**config.mk**
```make
export PLATFORM = asap7
export DESIGN_NAME = led_payload_writer
export DESIGN_NICKNAME = d
export VERILOG_FILES = /design/src/rtl/matrixled_pkg.sv /design/src/rtl/sat_counter16.sv /design/src/rtl/led_payload_writer.sv
export SDC_FILE = /design/constraint.sdc
export NUM_CORES = 1
export LEC_CHECK = 0
export BUFFER_PORTS_ARGS = -buffer_cell BUFx2_ASAP7_75t_R
export CAP_MARGIN = 5
export CORE_MARGIN = 1.2
export CORE_UTILIZATION = 45
export CORNER = BC
export DETAILED_ROUTE_END_ITERATION = 8
export PLACE_DENSITY = 0.7
export SKIP_LAST_GASP = 1
export SLEW_MARGIN = 20
export SYNTH_ARGS = -nofsm -noshare
export SYNTH_HDL_FRONTEND = slang
export SYNTH_SLANG_ARGS = --single-unit
```
**constraint.sdc**
```tcl
# times in ps, capacitances in fF
create_clock -name clk -period 310 [get_ports clk]
set_clock_uncertainty 5 [all_clocks]
set_input_delay 15.5 -clock clk [delete_from_list [all_inputs] [get_ports clk]]
set_output_delay 15.5 -clock clk [all_outputs]
set_load 1 [all_outputs]
```
**src/rtl/matrixled_pkg.sv**
```systemverilog
`default_nettype none
// ============================================================================
//  Module      : matrixled_pkg
//  Description : Shared definitions for the LED matrix payload path:
//                FSM state encoding, default EtherType, pixel and counter
//                widths.
//  Contents    : PIXEL_WIDTH, COUNT_WIDTH, LED_ETH_TYPE_DEFAULT,
//                state_t and the ST_* state constants.
//  Revision    : 1.0 - initial release
// ============================================================================
package matrixled_pkg;

  // One framebuffer word is {R,G,B}, one byte each.
  localparam int unsigned PIXEL_WIDTH = 24;

  // Width of the frame / drop statistics counters.
  localparam int unsigned COUNT_WIDTH = 16;

  // EtherType carried by LED payload frames.
  localparam logic [15:0] LED_ETH_TYPE_DEFAULT = 16'h88B5;

  // Receive FSM state enumeration.
  localparam int unsigned STATE_WIDTH = 3;
  typedef logic [STATE_WIDTH-1:0] state_t;

  localparam state_t ST_IDLE   = 3'd0;
  localparam state_t ST_OFS_HI = 3'd1;
  localparam state_t ST_OFS_LO = 3'd2;
  localparam state_t ST_PIX_R  = 3'd3;
  localparam state_t ST_PIX_G  = 3'd4;
  localparam state_t ST_PIX_B  = 3'd5;
  localparam state_t ST_DROP   = 3'd6;

endpackage : matrixled_pkg
`default_nettype wire

```
**src/rtl/sat_counter16.sv**
```systemverilog
`default_nettype none
// ============================================================================
//  Module      : sat_counter16
//  Description : 16-bit up counter with increment enable that sticks at
//                all-ones instead of wrapping.
//  Ports       : clk     - rising-edge clock
//                rst_n   - asynchronous active-low reset (clears count)
//                inc_i   - add one on this clock edge (ignored at maximum)
//                count_o - current count
//  Revision    : 1.0 - initial release
// ============================================================================
module sat_counter16
  import matrixled_pkg::*;
(
  input  logic                   clk,
  input  logic                   rst_n,
  input  logic                   inc_i,
  output logic [COUNT_WIDTH-1:0] count_o
);

  localparam logic [COUNT_WIDTH-1:0] C_MAX = {COUNT_WIDTH{1'b1}};

  logic [COUNT_WIDTH-1:0] count_q;
  logic [COUNT_WIDTH-1:0] count_d;

  always_comb begin
    count_d = count_q;
    if (inc_i && (count_q != C_MAX)) begin
      count_d = count_q + COUNT_WIDTH'(1);
    end
  end

  always_ff @(posedge clk or negedge rst_n) begin
    if (!rst_n) begin
      count_q <= '0;
    end else begin
      count_q <= count_d;
    end
  end

  assign count_o = count_q;

endmodule : sat_counter16
`default_nettype wire

```
**src/rtl/led_payload_writer.sv**
```systemverilog
`default_nettype none
// ============================================================================
//  Module      : led_payload_writer
//  Description : Receives LED payload Ethernet frames (header + byte stream)
//                and writes RGB pixels into a framebuffer. Payload layout:
//                16-bit big-endian start offset followed by R,G,B triples.
//                Frames with a foreign destination or EtherType are
//                consumed and counted as drops.
//  Ports       : clk, rst_n                       - clock, async active-low reset
//                s_eth_hdr_valid/ready            - header handshake
//                s_eth_dest_mac, s_eth_type       - header fields
//                s_eth_payload_axis_t*            - payload byte stream
//                fb_wr_en/addr/data               - framebuffer write port
//                frame_done                       - pulse per good frame
//                frame_count, drop_count          - saturating statistics
//                busy                             - FSM is inside a frame
//  Revision    : 1.0 - initial release
// ============================================================================
module led_payload_writer
  import matrixled_pkg::*;
#(
  parameter int unsigned FB_ADDR_WIDTH = 11,
  parameter logic [15:0] LED_ETH_TYPE  = LED_ETH_TYPE_DEFAULT,
  parameter logic [47:0] LOCAL_MAC     = 48'h02_00_00_00_00_01
) (
  input  logic                     clk,
  input  logic                     rst_n,

  input  logic                     s_eth_hdr_valid,
  output logic                     s_eth_hdr_ready,
  input  logic [47:0]              s_eth_dest_mac,
  input  logic [15:0]              s_eth_type,

  input  logic [7:0]               s_eth_payload_axis_tdata,
  input  logic                     s_eth_payload_axis_tvalid,
  output logic                     s_eth_payload_axis_tready,
  input  logic                     s_eth_payload_axis_tlast,
  input  logic                     s_eth_payload_axis_tuser,

  output logic                     fb_wr_en,
  output logic [FB_ADDR_WIDTH-1:0] fb_wr_addr,
  output logic [PIXEL_WIDTH-1:0]   fb_wr_data,

  output logic                     frame_done,
  output logic [COUNT_WIDTH-1:0]   frame_count,
  output logic [COUNT_WIDTH-1:0]   drop_count,
  output logic                     busy
);

  localparam logic [47:0] C_BCAST_MAC = 48'hFFFF_FFFF_FFFF;

  // --------------------------------------------------------------------------
  // State and datapath registers
  // --------------------------------------------------------------------------
  state_t                   state_q,    state_d;
  logic [7:0]               ofs_hi_q,   ofs_hi_d;
  logic [FB_ADDR_WIDTH-1:0] addr_q,     addr_d;
  logic [7:0]               red_q,      red_d;
  logic [7:0]               grn_q,      grn_d;
  logic                     wr_en_q,    wr_en_d;
  logic [FB_ADDR_WIDTH-1:0] wr_addr_q,  wr_addr_d;
  logic [PIXEL_WIDTH-1:0]   wr_data_q,  wr_data_d;
  logic                     done_q,     done_d;

  logic                     frame_inc;
  logic                     drop_inc;
  logic                     beat;
  logic                     hdr_match;
  logic [15:0]              offset_w;
  logic [FB_ADDR_WIDTH-1:0] addr_load;

  // --------------------------------------------------------------------------
  // Handshakes. While rst_n is low state_q is already IDLE, but the header
  // side must not advertise ready during reset, hence the rst_n gate.
  // --------------------------------------------------------------------------
  assign s_eth_hdr_ready           = rst_n && (state_q == ST_IDLE);
  assign s_eth_payload_axis_tready = (state_q != ST_IDLE);
  assign busy                      = (state_q != ST_IDLE);

  assign beat = s_eth_payload_axis_tvalid && s_eth_payload_axis_tready;

  assign hdr_match = ((s_eth_dest_mac == LOCAL_MAC) || (s_eth_dest_mac == C_BCAST_MAC))
                     && (s_eth_type == LED_ETH_TYPE);

  // --------------------------------------------------------------------------
  // Start offset -> pixel address. The offset is always 16 bits on the wire;
  // bits above the framebuffer address width are ignored, and a framebuffer
  // wider than 16 bits is zero-extended.
  // --------------------------------------------------------------------------
  assign offset_w = {ofs_hi_q, s_eth_payload_axis_tdata};

  if (FB_ADDR_WIDTH < 16) begin : g_ofs_trunc
    logic [15-FB_ADDR_WIDTH:0] unused_ofs_bits;
    assign addr_load       = offset_w[FB_ADDR_WIDTH-1:0];
    assign unused_ofs_bits = offset_w[15:FB_ADDR_WIDTH];
  end else if (FB_ADDR_WIDTH == 16) begin : g_ofs_exact
    assign addr_load = offset_w;
  end else begin : g_ofs_extend
    assign addr_load = {{(FB_ADDR_WIDTH-16){1'b0}}, offset_w};
  end

  // --------------------------------------------------------------------------
  // Receive FSM. Payload is never stalled outside IDLE, so every state only
  // reacts to accepted bytes; tlast always returns to IDLE.
  // --------------------------------------------------------------------------
  always_comb begin
    state_d   = state_q;
    ofs_hi_d  = ofs_hi_q;
    addr_d    = addr_q;
    red_d     = red_q;
    grn_d     = grn_q;
    wr_en_d   = 1'b0;
    wr_addr_d = wr_addr_q;
    wr_data_d = wr_data_q;
    done_d    = 1'b0;
    frame_inc = 1'b0;
    drop_inc  = 1'b0;

    case (state_q)
      ST_IDLE: begin
        if (s_eth_hdr_valid) begin
          state_d = hdr_match ? ST_OFS_HI : ST_DROP;
        end
      end

      ST_OFS_HI: begin
        if (beat) begin
          ofs_hi_d = s_eth_payload_axis_tdata;
          if (s_eth_payload_axis_tlast) begin
            drop_inc = 1'b1;
            state_d  = ST_IDLE;
          end else begin
            state_d  = ST_OFS_LO;
          end
        end
      end

      ST_OFS_LO: begin
        if (beat) begin
          addr_d = addr_load;
          if (s_eth_payload_axis_tlast) begin
            drop_inc = 1'b1;
            state_d  = ST_IDLE;
          end else begin
            state_d  = ST_PIX_R;
          end
        end
      end

      ST_PIX_R: begin
        if (beat) begin
          red_d = s_eth_payload_axis_tdata;
          if (s_eth_payload_axis_tlast) begin
            drop_inc = 1'b1;
            state_d  = ST_IDLE;
          end else begin
            state_d  = ST_PIX_G;
          end
        end
      end

      ST_PIX_G: begin
        if (beat) begin
          grn_d = s_eth_payload_axis_tdata;
          if (s_eth_payload_axis_tlast) begin
            drop_inc = 1'b1;
            state_d  = ST_IDLE;
          end else begin
            state_d  = ST_PIX_B;
          end
        end
      end

      ST_PIX_B: begin
        if (beat) begin
          // The pixel is complete, so it is written even on a bad frame.
          wr_en_d   = 1'b1;
          wr_addr_d = addr_q;
          wr_data_d = {red_q, grn_q, s_eth_payload_axis_tdata};
          addr_d    = addr_q + FB_ADDR_WIDTH'(1);
          if (s_eth_payload_axis_tlast) begin
            state_d = ST_IDLE;
            if (s_eth_payload_axis_tuser) begin
              drop_inc  = 1'b1;
            end else begin
              frame_inc = 1'b1;
              done_d    = 1'b1;
            end
          end else begin
            state_d = ST_PIX_R;
          end
        end
      end

      ST_DROP: begin
        if (beat && s_eth_payload_axis_tlast) begin
          drop_inc = 1'b1;
          state_d  = ST_IDLE;
        end
      end

      default: begin
        state_d = ST_IDLE;
      end
    endcase
  end

  always_ff @(posedge clk or negedge rst_n) begin
    if (!rst_n) begin
      state_q   <= ST_IDLE;
      ofs_hi_q  <= '0;
      addr_q    <= '0;
      red_q     <= '0;
      grn_q     <= '0;
      wr_en_q   <= 1'b0;
      wr_addr_q <= '0;
      wr_data_q <= '0;
      done_q    <= 1'b0;
    end else begin
      state_q   <= state_d;
      ofs_hi_q  <= ofs_hi_d;
      addr_q    <= addr_d;
      red_q     <= red_d;
      grn_q     <= grn_d;
      wr_en_q   <= wr_en_d;
      wr_addr_q <= wr_addr_d;
      wr_data_q <= wr_data_d;
      done_q    <= done_d;
    end
  end

  assign fb_wr_en   = wr_en_q;
  assign fb_wr_addr = wr_addr_q;
  assign fb_wr_data = wr_data_q;
  assign frame_done = done_q;

  // --------------------------------------------------------------------------
  // Statistics
  // --------------------------------------------------------------------------
  sat_counter16 u_frame_cnt (
    .clk     (clk),
    .rst_n   (rst_n),
    .inc_i   (frame_inc),
    .count_o (frame_count)
  );

  sat_counter16 u_drop_cnt (
    .clk     (clk),
    .rst_n   (rst_n),
    .inc_i   (drop_inc),
    .count_o (drop_count)
  );

endmodule : led_payload_writer
`default_nettype wire

```
==> results of run 1 <==
[kinds of logic (layout without fill, tap and decap cells)]
family / count (synthesis) / in the layout
XOR/XNOR: 22 / 22
flip-flops: 102 / 102
AND/OR/NAND/NOR: 175 / 175
AO/OA/AOI/OAI: 105 / 105
other: 1 / 102
buffers and inverters: 109 / 290
[flip-flops by register name, indices dropped and copies added, names as in the netlist]
signal,cells
fb_wr_addr,11
grn_q,8
u_drop_cnt.count_o,16
fb_wr_en,1
ofs_hi_q,3
frame_done,1
fb_wr_data,24
red_q,8
addr_q,11
u_frame_cnt.count_o,16
state_q,3
[final cells by class]
class,count,area (um^2)
Fill cell,911,67.2
Sequential cell,102,38.7
Multi-Input combinational cell,302,31.5
Timing Repair Buffer,184,13.6
Tie cell,102,4.46
Inverter,91,3.99
Tap cell,94,2.74
Clock buffer,13,1.41
Clock inverter,2,0.190
[cell usage after synthesis (all sizes together), types with 13 or more instances]
| master | instances | area share, % |
|---|---|---|
| AND2 | 19 | 2.2 |
| OA21 | 33 | 4.5 |
| XNOR2 | 22 | 4.8 |
| BUF | 18 | 1.7 |
| NOR2 | 27 | 3.2 |
| DFFASRHQN | 102 | 51 |
| AND4 | 13 | 1.8 |
| OR3 | 22 | 2.6 |
| OR4 | 25 | 3.5 |
| NAND2 | 38 | 4.5 |
| AO21 | 41 | 4.8 |
| INV | 91 | 5.3 |
[placed cells by master (no fill, tap or decap), types with 2 or more instances in the layout]
master,netlist,final
NOR3x1,2,2
XNOR2x2,18,18
OR4x1,21,21
BUFx6f,0,3
OA21x2,33,33
INVx1,91,90
AO32x1,5,5
XNOR2x1,4,4
OAI21x1,8,8
AND4x1,13,13
AND2x2,19,19
NAND2x1,37,37
OR3x1,21,21
AOI22x1,6,6
OR4x2,4,4
TIEHIx1,1,102
AND5x1,4,4
AND3x1,8,8
AOI21x1,2,2
BUFx8,0,2
NOR2x1,26,26
OAI22x1,4,4
DFFASRHQNx1,102,102
BUFx2,18,182
BUFx4,0,9
AO21x1,41,41
OA211x2,2,2
OR5x1,6,6
AO22x1,3,3
OR2x2,8,8
[metal layers]
layer	vias up	global-route usage [%]	wire (um)
M1	2157	-	-
M2	3034	18.5	563
M3	378	16.7	755
M4	73	3.56	215
M5	0	3.06	71
M6	0	0	0
M7	-	0	0
[metrics by stage]
step                      hold slack [ps]  cell area, um^2  instances
final                                2.38             96.6        890
after detailed placement             32.8             92.7        844
after CTS                           0.185             96.6        890
after global routing                0.249             96.6        890
after global placement               32.7             92.7        844
after floorplan                     -6.40             79.9        615
[worst max-delay path, delay by kind of cell (launching register included)]
family                    cells  cell delay [ps]
xor gates and xnor gates      1               15
DFF                           1               54
and+or+nand+nor               5              168
[report_power, final]
group | switching (mW) | internal [mW] | leakage [nW]
combinational | 0.349 | 0.406 | 33.8
clock | 0.161 | 0.112 | 1.22
sequential | 0.143 | 0.740 | 12.0
total | 0.653 | 1.26 | 47.0
[worst max-delay path by stage]
stage / from / to / slack (ps) / depth (start not counted)
3_3_place_gp: u_frame_cnt.count_o[1] / u_frame_cnt.count_o[9] / 62 / 6
4_1_cts: u_frame_cnt.count_o[1] / u_frame_cnt.count_o[9] / 54 / 6
2_1_floorplan: u_frame_cnt.count_o[1] / u_frame_cnt.count_o[9] / 66 / 6
6_report: u_frame_cnt.count_o[1] / u_frame_cnt.count_o[9] / 51 / 6
3_5_place_dp: u_frame_cnt.count_o[1] / u_frame_cnt.count_o[9] / 58 / 6
5_1_grt: u_frame_cnt.count_o[1] / u_frame_cnt.count_o[9] / 46 / 6
==> results.yml, run 1 <==
cts:
  cts_resized: 0
  clkLatencyLatePin_ps: 50
  hold_buffers: 31
  postCtsSetupRepairBufs: 0
  clk_pin_slew_ps: 23
  cts.sinks: 102
  cts_buffers: 9
  cts_tree: "built"
  cts_root_buffer: "BUFx4"
  h-tree-depth: 3
  ctsLongestPathBuffers: 2
critical_path:
  r2r_slack_ps: 51
  critPathArrivalTime_ps: 289
  crit_required_ps: 340
  r2r-end: "u_frame_cnt.count_o[9]"
  reg2regPathDepth: 6
  critPathMaxStageDelay_ps: 54
  start_kind: "flip-flop"
  endpoint_kind: "flip-flop"
  path_cells: "OR4x2, OR4x1, OR5x2, NAND3x2, OR3x2, XNOR2x1"
  cp_max_fo: 5
  worstReg2RegStart: "u_frame_cnt.count_o[1]"
  crit_path_top_delay_cell: "DFFASRHQNx1"
  critical_path_class: "reg2reg"
timing:
  tightest_slew_ps: 123
  max_freq_ghz: 3.87
  slew_headroom_pct: 61.7
  rsz0062_at_grt: "no"
  period_minus_slack_ps: 259
  tns_ps: 0
  finalSetupViolations: 0
  drv_slew: 0
  hold_violations: 0
  worst_slack_ps: 51.4
  min_period_over_period_pct: 83.4
place:
  post-place-ws_ps: 58.2
  gp_congestion: 0.581
  dpl.hpwl_mm: 1.22
  port_buffers: 149
pwr:
  p_leak_nw: 47.0
  power-per-cell-area_mw_per_mm2: 19800
  power_mw: 1.91
  max-vdd-ir-drop_mv: 5.00
synthesis:
  synth_xor_area_share_pct: 4.75
  synth-compound-area-share_pct: 14.5
  yosys.area_share.simple_pct: 22.4
  synthCells: 514
  synthArstFlopShare_pct: 100
  synth.distinct_cells: 34
  synthAdderAreaFrac_pct: 0
  yosys_most_used_dff: "DFFASRHQNx1"
  ys_ff_latch: 102
  ys_seq_area_share_pct: 51.2
  synth_comb_area_leader: "simple AND/OR/NAND/NOR gates"
  yosys_warnings: 1
  syn_area_per_cell_um2: 0.147
  synth_area_um2: 75.5
grt:
  grt_pass1_wl_mm: 2.58
  grt_use_total_pct: 8.52
  grt_overflow: 0
  grt_pass1_vias: 5374
  grt_max_degree: 103
floorplan:
  num_rows: 47
  die_h_um: 15.3
  die_x_um: 15.3
  io_pins: 150
  fp.dieArea_um2: 236
  start_util_pct: 46.1
  core_area_um2: 164
routing:
  wl_per_cell_um: 1.80
  drc: 0
  antenna_left: 0
  dr.pass1.iters: 4
  drt-total-wl_mm: 1.61
  dr_total_vias: 5642
  drt-initial-drc-count: 155
  vias_per_cell: 6.34
finish:
  area_growth_syn_to_layout_pct: 28.0
  drive_gt1_share_pct: 36.4
  num-nets-final: 870
  n_antenna_cell: 0
  final_util_pct: 59.0
run_status:
  status: "completed"
min_path:
  hold-path-endpoint: "fb_wr_data[1]"
  holdPathStages: 4
  worst_hold_path_type: "in2reg"
  hold_path.startpoint: "s_eth_payload_axis_tdata[1]"
job:
  drv_cap: 0
Note: power is estimated with default switching activity, not from simulation.
==> inputs of run 2 (changes only) <==
==> constraint.sdc (replaced) <==
# times in ps, capacitances in fF
create_clock -name clk -period 255 [get_ports clk]
set_clock_uncertainty 5 [all_clocks]
set_input_delay 12.75 -clock clk [delete_from_list [all_inputs] [get_ports clk]]
set_output_delay 12.75 -clock clk [all_outputs]
set_load 1 [all_outputs]
==> results.yml, run 2 (synthesis gave the netlist of run 1 again) <==
timing:
  tns_ps: 0
  hold_violations: 0
  tightest_slew_ps: 111
  worst_slack_ps: 5.05
  period_minus_slack_ps: 250
  drv_slew: 0
  min_period_over_period_pct: 98.0
  max_freq_ghz: 4.00
  slew_headroom_pct: 65.3
  rsz0062_at_grt: "no"
  finalSetupViolations: 0
critical_path:
  critPathMaxStageDelay_ps: 51
  r2r-end: "u_frame_cnt.count_o[9]"
  cp_max_fo: 5
  r2r_slack_ps: 5
  path_delay_family: "simple AND/OR/NAND/NOR gates"
  cp_num_cells: 6
  crit_required_ps: 285
  path_cells: "OR4x2, OR4x1, OR5x2, NAND3x2, OR3x2, XNOR2x1"
  critPathArrivalTime_ps: 280
  worstReg2RegStart: "u_frame_cnt.count_o[3]"
  start_kind: "flip-flop"
  reg2regPathDepth: 6
  critical_path_class: "reg2reg"
  endpoint_kind: "flip-flop"
  cp.buffers_inverters: 0
  crit_path_top_delay_cell: "OR5x2"
floorplan:
  core_area_um2: 164
  fp.dieArea_um2: 236
  die_x_um: 15.3
  io_pins: 150
  num_rows: 47
  die_h_um: 15.3
  start_util_pct: 46.1
min_path:
  worst_hold_path_type: "in2reg"
  hold_path.startpoint: "s_eth_dest_mac[0]"
  holdPathStages: 6
  hold-path-endpoint: "state_q[0]"
finish:
  fin_area_um2: 98.4
  n_antenna_cell: 0
  area_growth_syn_to_layout_pct: 30.4
  layout_commonest_cell: "BUFx2"
  num-nets-final: 891
  final_util_pct: 60.1
  largest_register_ffs: 24
  layout_common_cells: "BUFx2 (190), DFFASRHQNx1 (102), TIEHIx1 (102)"
  drive_gt1_share_pct: 38.1
cts:
  cts.sinks: 102
  clkLatencyLatePin_ps: 50
  cts_resized: 0
  cts_buffers: 9
  cts_root_buffer: "BUFx4"
  ctsLongestPathBuffers: 2
  h-tree-depth: 3
  clk_pin_slew_ps: 23
  cts_tree: "built"
place:
  port_buffers: 149
  post-place-ws_ps: 7.71
  placed_cell_area_um2: 93.7
  gp_congestion: 0.567
  dpl.hpwl_mm: 1.23
pwr:
  p_leak_nw: 48.8
  p_int_mw: 1.54
  power_mw: 2.35
  power-per-cell-area_mw_per_mm2: 23800
  power.switching_uw: 805
  power.share.sequential_pct: 45.2
  switching_share_pct: 34.3
  combPwrFrac_pct: 40.7
  pwr-share-clk_pct: 14.1
  max-vdd-ir-drop_mv: 5.75
grt:
  grt_max_degree: 42
  grt_overflow: 0
  grt_use_total_pct: 8.71
  grt_pass1_wl_mm: 2.62
  grt_pass1_vias: 5522
routing:
  drt-total-wl_mm: 1.63
  dr_total_vias: 5712
  antenna_left: 0
  vias_per_cell: 6.26
  wl_m3_um: 787
  wl_m4_um: 200
  dr.pass1.iters: 4
  drt-initial-drc-count: 150
  wl_per_cell_um: 1.78
  wl_m2_um: 576
  drc: 0
job:
  drv_cap: 0
run_status:
  status: "completed"
[run 2: changes by cell type in the layout (fill, tap and decap cells not counted), sizes merged]
cell | previous run | this run
INV | 93 | 95
BUF | 197 | 217
[run 2: repair_timing]
action                                  4_1_cts  5_1_grt
hold buffers                                 38        1
endpoints found under the hold margin        58        5
setup buffers                                 0        2
endpoints found under the setup margin        0        2
[run 2: worst max path at each step]
stage / start / slack (ps) / to
2_1_floorplan: u_frame_cnt.count_o[1] / 11 / u_frame_cnt.count_o[9]
3_3_place_gp: u_frame_cnt.count_o[0] / 11 / u_frame_cnt.count_o[9]
3_5_place_dp: u_frame_cnt.count_o[0] / 8 / u_frame_cnt.count_o[9]
4_1_cts: u_frame_cnt.count_o[2] / 3 / u_frame_cnt.count_o[9]
5_1_grt: u_frame_cnt.count_o[3] / 0.8 / u_frame_cnt.count_o[9]
6_report: u_frame_cnt.count_o[3] / 5 / u_frame_cnt.count_o[9]
[run 2: metrics by stage]
step	instances	hold slack [ps]
CTS	909	0.461
finish	912	2.61
global placement	855	20.4
global route	912	1.73
detailed placement	855	21.3
floorplan	615	-9.15
[run 2: metal layers]
layer | share of wire [%] | track usage, % | vias to the layer above
M6 | 0 | 0 | 0
M2 | 35 | 18.9 | 3074
M7 | 0 | 0 | -
M4 | 12 | 3.56 | 72
M1 | - | - | 2202
M3 | 48 | 17.5 | 364
M5 | 3.7 | 2.79 | 0
[run 2: worst register-to-register path, stage delays in order, from the launching register on]
cell and delay (ps):
DFFASRHQNx1 46, OR4x2 40, OR4x1 35, OR5x2 51, NAND3x2 22, OR3x2 20
XNOR2x1 15
[run 2: area by class of cell]
cell class	instances	area [um^2]
Tie cell	102	4.46
Clock inverter	4	0.379
Timing Repair Buffer	205	15.4
Multi-Input combinational cell	302	31.5
Sequential cell	102	38.7
Clock buffer	12	1.24
Inverter	91	3.99
Fill cell	885	65.4
Tap cell	94	2.74
[run 2: power by group through the flow]
| stage | logic (mW) | clock network, mW | registers, mW |
|---|---|---|---|
| 4_1_cts | 0.957 | 0.337 | 1.06 |
| 3_5_place_dp | 0.930 | 0 | 1.08 |
| 3_3_place_gp | 0.920 | 0 | 1.08 |
| 6_report | 0.955 | 0.331 | 1.06 |
| 5_1_grt | 1.01 | 0.354 | 1.08 |
| 2_1_floorplan | 0.669 | 0 | 1.06 |
==> inputs of run 3 (changes only) <==
--- a/config.mk
+++ b/config.mk
@@ -5,13 +5,14 @@
 export SDC_FILE = /design/constraint.sdc
 export NUM_CORES = 1
 export LEC_CHECK = 0
+export ABC_AREA = 1
 export BUFFER_PORTS_ARGS = -buffer_cell BUFx2_ASAP7_75t_R
 export CAP_MARGIN = 5
 export CORE_MARGIN = 1.2
 export CORE_UTILIZATION = 45
 export CORNER = BC
 export DETAILED_ROUTE_END_ITERATION = 8
-export PLACE_DENSITY = 0.7
+export PLACE_DENSITY = 0.69
 export SKIP_LAST_GASP = 1
 export SLEW_MARGIN = 20
 export SYNTH_ARGS = -nofsm -noshare
==> results.yml, run 3 <==
critical_path:
  r2r_slack_ps: 15
  reg2regPathDepth: 10
  cp_max_fo: 9
  endpoint_kind: "flip-flop"
  start_kind: "flip-flop"
  r2r-end: "u_drop_cnt.count_o[2]"
  worstReg2RegStart: "state_q[2]"
  crit_required_ps: 288
  critical_path_class: "reg2reg"
  critPathArrivalTime_ps: 273
timing:
  hold_ws_ps: -1.96
  max_freq_ghz: 4.16
  drv_slew: 0
  min_period_over_period_pct: 94.2
  finalSetupViolations: 0
  tns_ps: 0
  hold_violations: 1
  rsz0062_at_grt: "no"
  period_minus_slack_ps: 240
  slew_headroom_pct: 58.6
  tightest_slew_ps: 133
synthesis:
  syn_area_per_cell_um2: 0.139
  synth_area_um2: 88.7
  synthCells: 638
  synthTopCellsByCount: "INVx1 (110), DFFASRHQNx1 (102), NOR2x1 (84)"
  ys_ff_latch: 102
  yosys.area.top_type: "DFFASRHQNx1"
  ys_top_cells_by_area: "DFFASRHQNx1 (44%), NOR2x1 (8.3%), AO21x1 (6.3%)"
  synth.distinct_cells: 35
  yosysTopAreaCellShare_pct: 43.6
  yosys_warnings: 1
  ys_seq_area_share_pct: 43.6
  yosys_most_used_dff: "DFFASRHQNx1"
  synthArstFlopShare_pct: 100
  yosysMostFrequentCell: "INVx1"
pwr:
  power.switching_mw: 1.10
  p_leak_nw: 54.6
  power.share.sequential_pct: 40.6
  combPwrFrac_pct: 47.0
  switching_share_pct: 39.5
  power-per-cell-area_mw_per_mm2: 24900
  p_int_mw: 1.68
  max-vdd-ir-drop_mv: 5.55
  pwr-share-clk_pct: 12.4
run_status:
  status: "finished, violations left"
  violations: "negative hold slack"
finish:
  layout_common_cells: "BUFx2 (189), INVx1 (110), DFFASRHQNx1 (102), TIEHIx1 (102), NOR2x1 (84)"
  num-nets-final: 1012
  area_growth_syn_to_layout_pct: 25.6
  layout_commonest_cell: "BUFx2"
  largest_register_ffs: 24
  stdcell_count: 1041
  n_antenna_cell: 0
  drive_gt1_share_pct: 33.3
  fin_area_um2: 111
  final_util_pct: 57.9
place:
  numPlacedInstances: 984
  port_buffers: 149
  gp_congestion: 0.569
  placed_cell_area_um2: 106
  dpl.hpwl_mm: 1.34
job:
  drv_cap: 0
min_path:
  worst_hold_path_type: "in2async"
floorplan:
  start_util_pct: 46.1
  core_area_um2: 193
  die_x_um: 16.4
  io_pins: 150
  die_h_um: 16.4
  fp.dieArea_um2: 270
  num_rows: 51
routing:
  wl_per_cell_um: 1.65
  drt-initial-drc-count: 77
  dr_total_vias: 6165
  dr.pass1.iters: 3
  antenna_left: 0
  drt-total-wl_mm: 1.72
  drc: 0
  vias_per_cell: 5.92
grt:
  grt_max_degree: 61
  grt_pass1_vias: 5862
  grt_pass1_wl_mm: 2.82
  grt_overflow: 0
  grt_use_total_pct: 8.03
cts:
  ctsLongestPathBuffers: 2
  cts.sinks: 102
  cts_tree: "built"
  clkLatencyLatePin_ps: 51
  cts_buffers: 9
  h-tree-depth: 3
  clk_pin_slew_ps: 26
  cts_root_buffer: "BUFx4"
[run 3: cell types whose count changed in the layout (fill, tap and decap cells not counted), moves of 12 or more]
cell / change
NOR2x1: +58
XOR2x2: +25
AO21x1: +23
OR3x1: -21
INVx1: +20
NAND2x1: +18
XNOR2x2: -17
OR4x1: -16
AND3x1: +15
AOI21x1: +15
OA21x2: -15
NAND3x1: +13
OAI21x1: +12
[run 3: repair_timing]
item                                    4_1_cts  5_1_grt
hold endpoints to repair                    143        0
endpoints found under the setup margin        0        3
hold buffers                                 40        0
setup buffers                                 0        1
gates resized for setup                       0        0
[run 3: how the worst max path moves through the flow]
stage	endpoint	slack, ps	startpoint
floorplan	u_frame_cnt.count_o[7]	18	u_frame_cnt.count_o[1]
global placement	u_drop_cnt.count_o[2]	15	u_drop_cnt.count_o[0]
detailed placement	u_drop_cnt.count_o[2]	9	u_drop_cnt.count_o[0]
CTS	u_drop_cnt.count_o[2]	8	u_drop_cnt.count_o[0]
global route	u_drop_cnt.count_o[2]	3	u_drop_cnt.count_o[1]
finish	u_drop_cnt.count_o[2]	15	state_q[2]
[run 3: cells by family (layout without fill, tap and decap cells)]
family | Yosys count | after routing | synth area share, %
compound gates | 135 | 135 | 15.9
xor+xnor | 26 | 26 | 4.70
buf+inv | 143 | 343 | 8.84
flops | 102 | 102 | 43.6
other cells | 1 | 102 | 0.0493
simple gates | 231 | 231 | 27.0
[run 3: layout make-up]
class	instances	area, um^2
fillers	1086	81.1
clock inverters	7	1.33
inverters	121	5.51
tie cells	102	4.46
multi-input cells	392	42.2
flip-flops and latches	102	38.7
well taps	102	2.97
repair buffers	206	15.4
clock buffers	9	0.919
[run 3: worst max-delay path, stage by stage, from the launching register on]
cell,delay (ps)
DFFASRHQNx1,62
AND3x1,32
NOR2x2,10
NAND2x1,11
INVx1,8
NAND2x1,14
INVx3,15
NAND2x2,27
BUFx3,25
NAND2x1,10
OAI21x1,6
[run 3: power by group through the flow]
stage	sequential [mW]	clock (mW)	combinational, mW
6_report	1.13	0.344	1.30
2_1_floorplan	1.11	0	1.01
3_5_place_dp	1.15	0	1.26
4_1_cts	1.13	0.351	1.31
5_1_grt	1.14	0.367	1.38
3_3_place_gp	1.14	0	1.26
[run 3: stage by stage]
step | setup WS [ps] | hold WS (ps) | total power, mW
detailed placement | 9.33 | 29.0 | 2.41
global placement | 14.8 | 28.7 | 2.40
CTS | 7.92 | 1.07 | 2.79
finish | 14.8 | -1.96 | 2.77
floorplan | 18.0 | -9.15 | 2.12
global route | 3.14 | 0.848 | 2.89
[run 3: routing by layer]
metal	up-vias	routed length [um]	GRT usage, %
M1	2490	-	-
M2	3255	639	18.2
M3	348	789	15.1
M4	72	226	3.93
M5	0	64	2.41
M6	0	0	0
M7	-	0	0
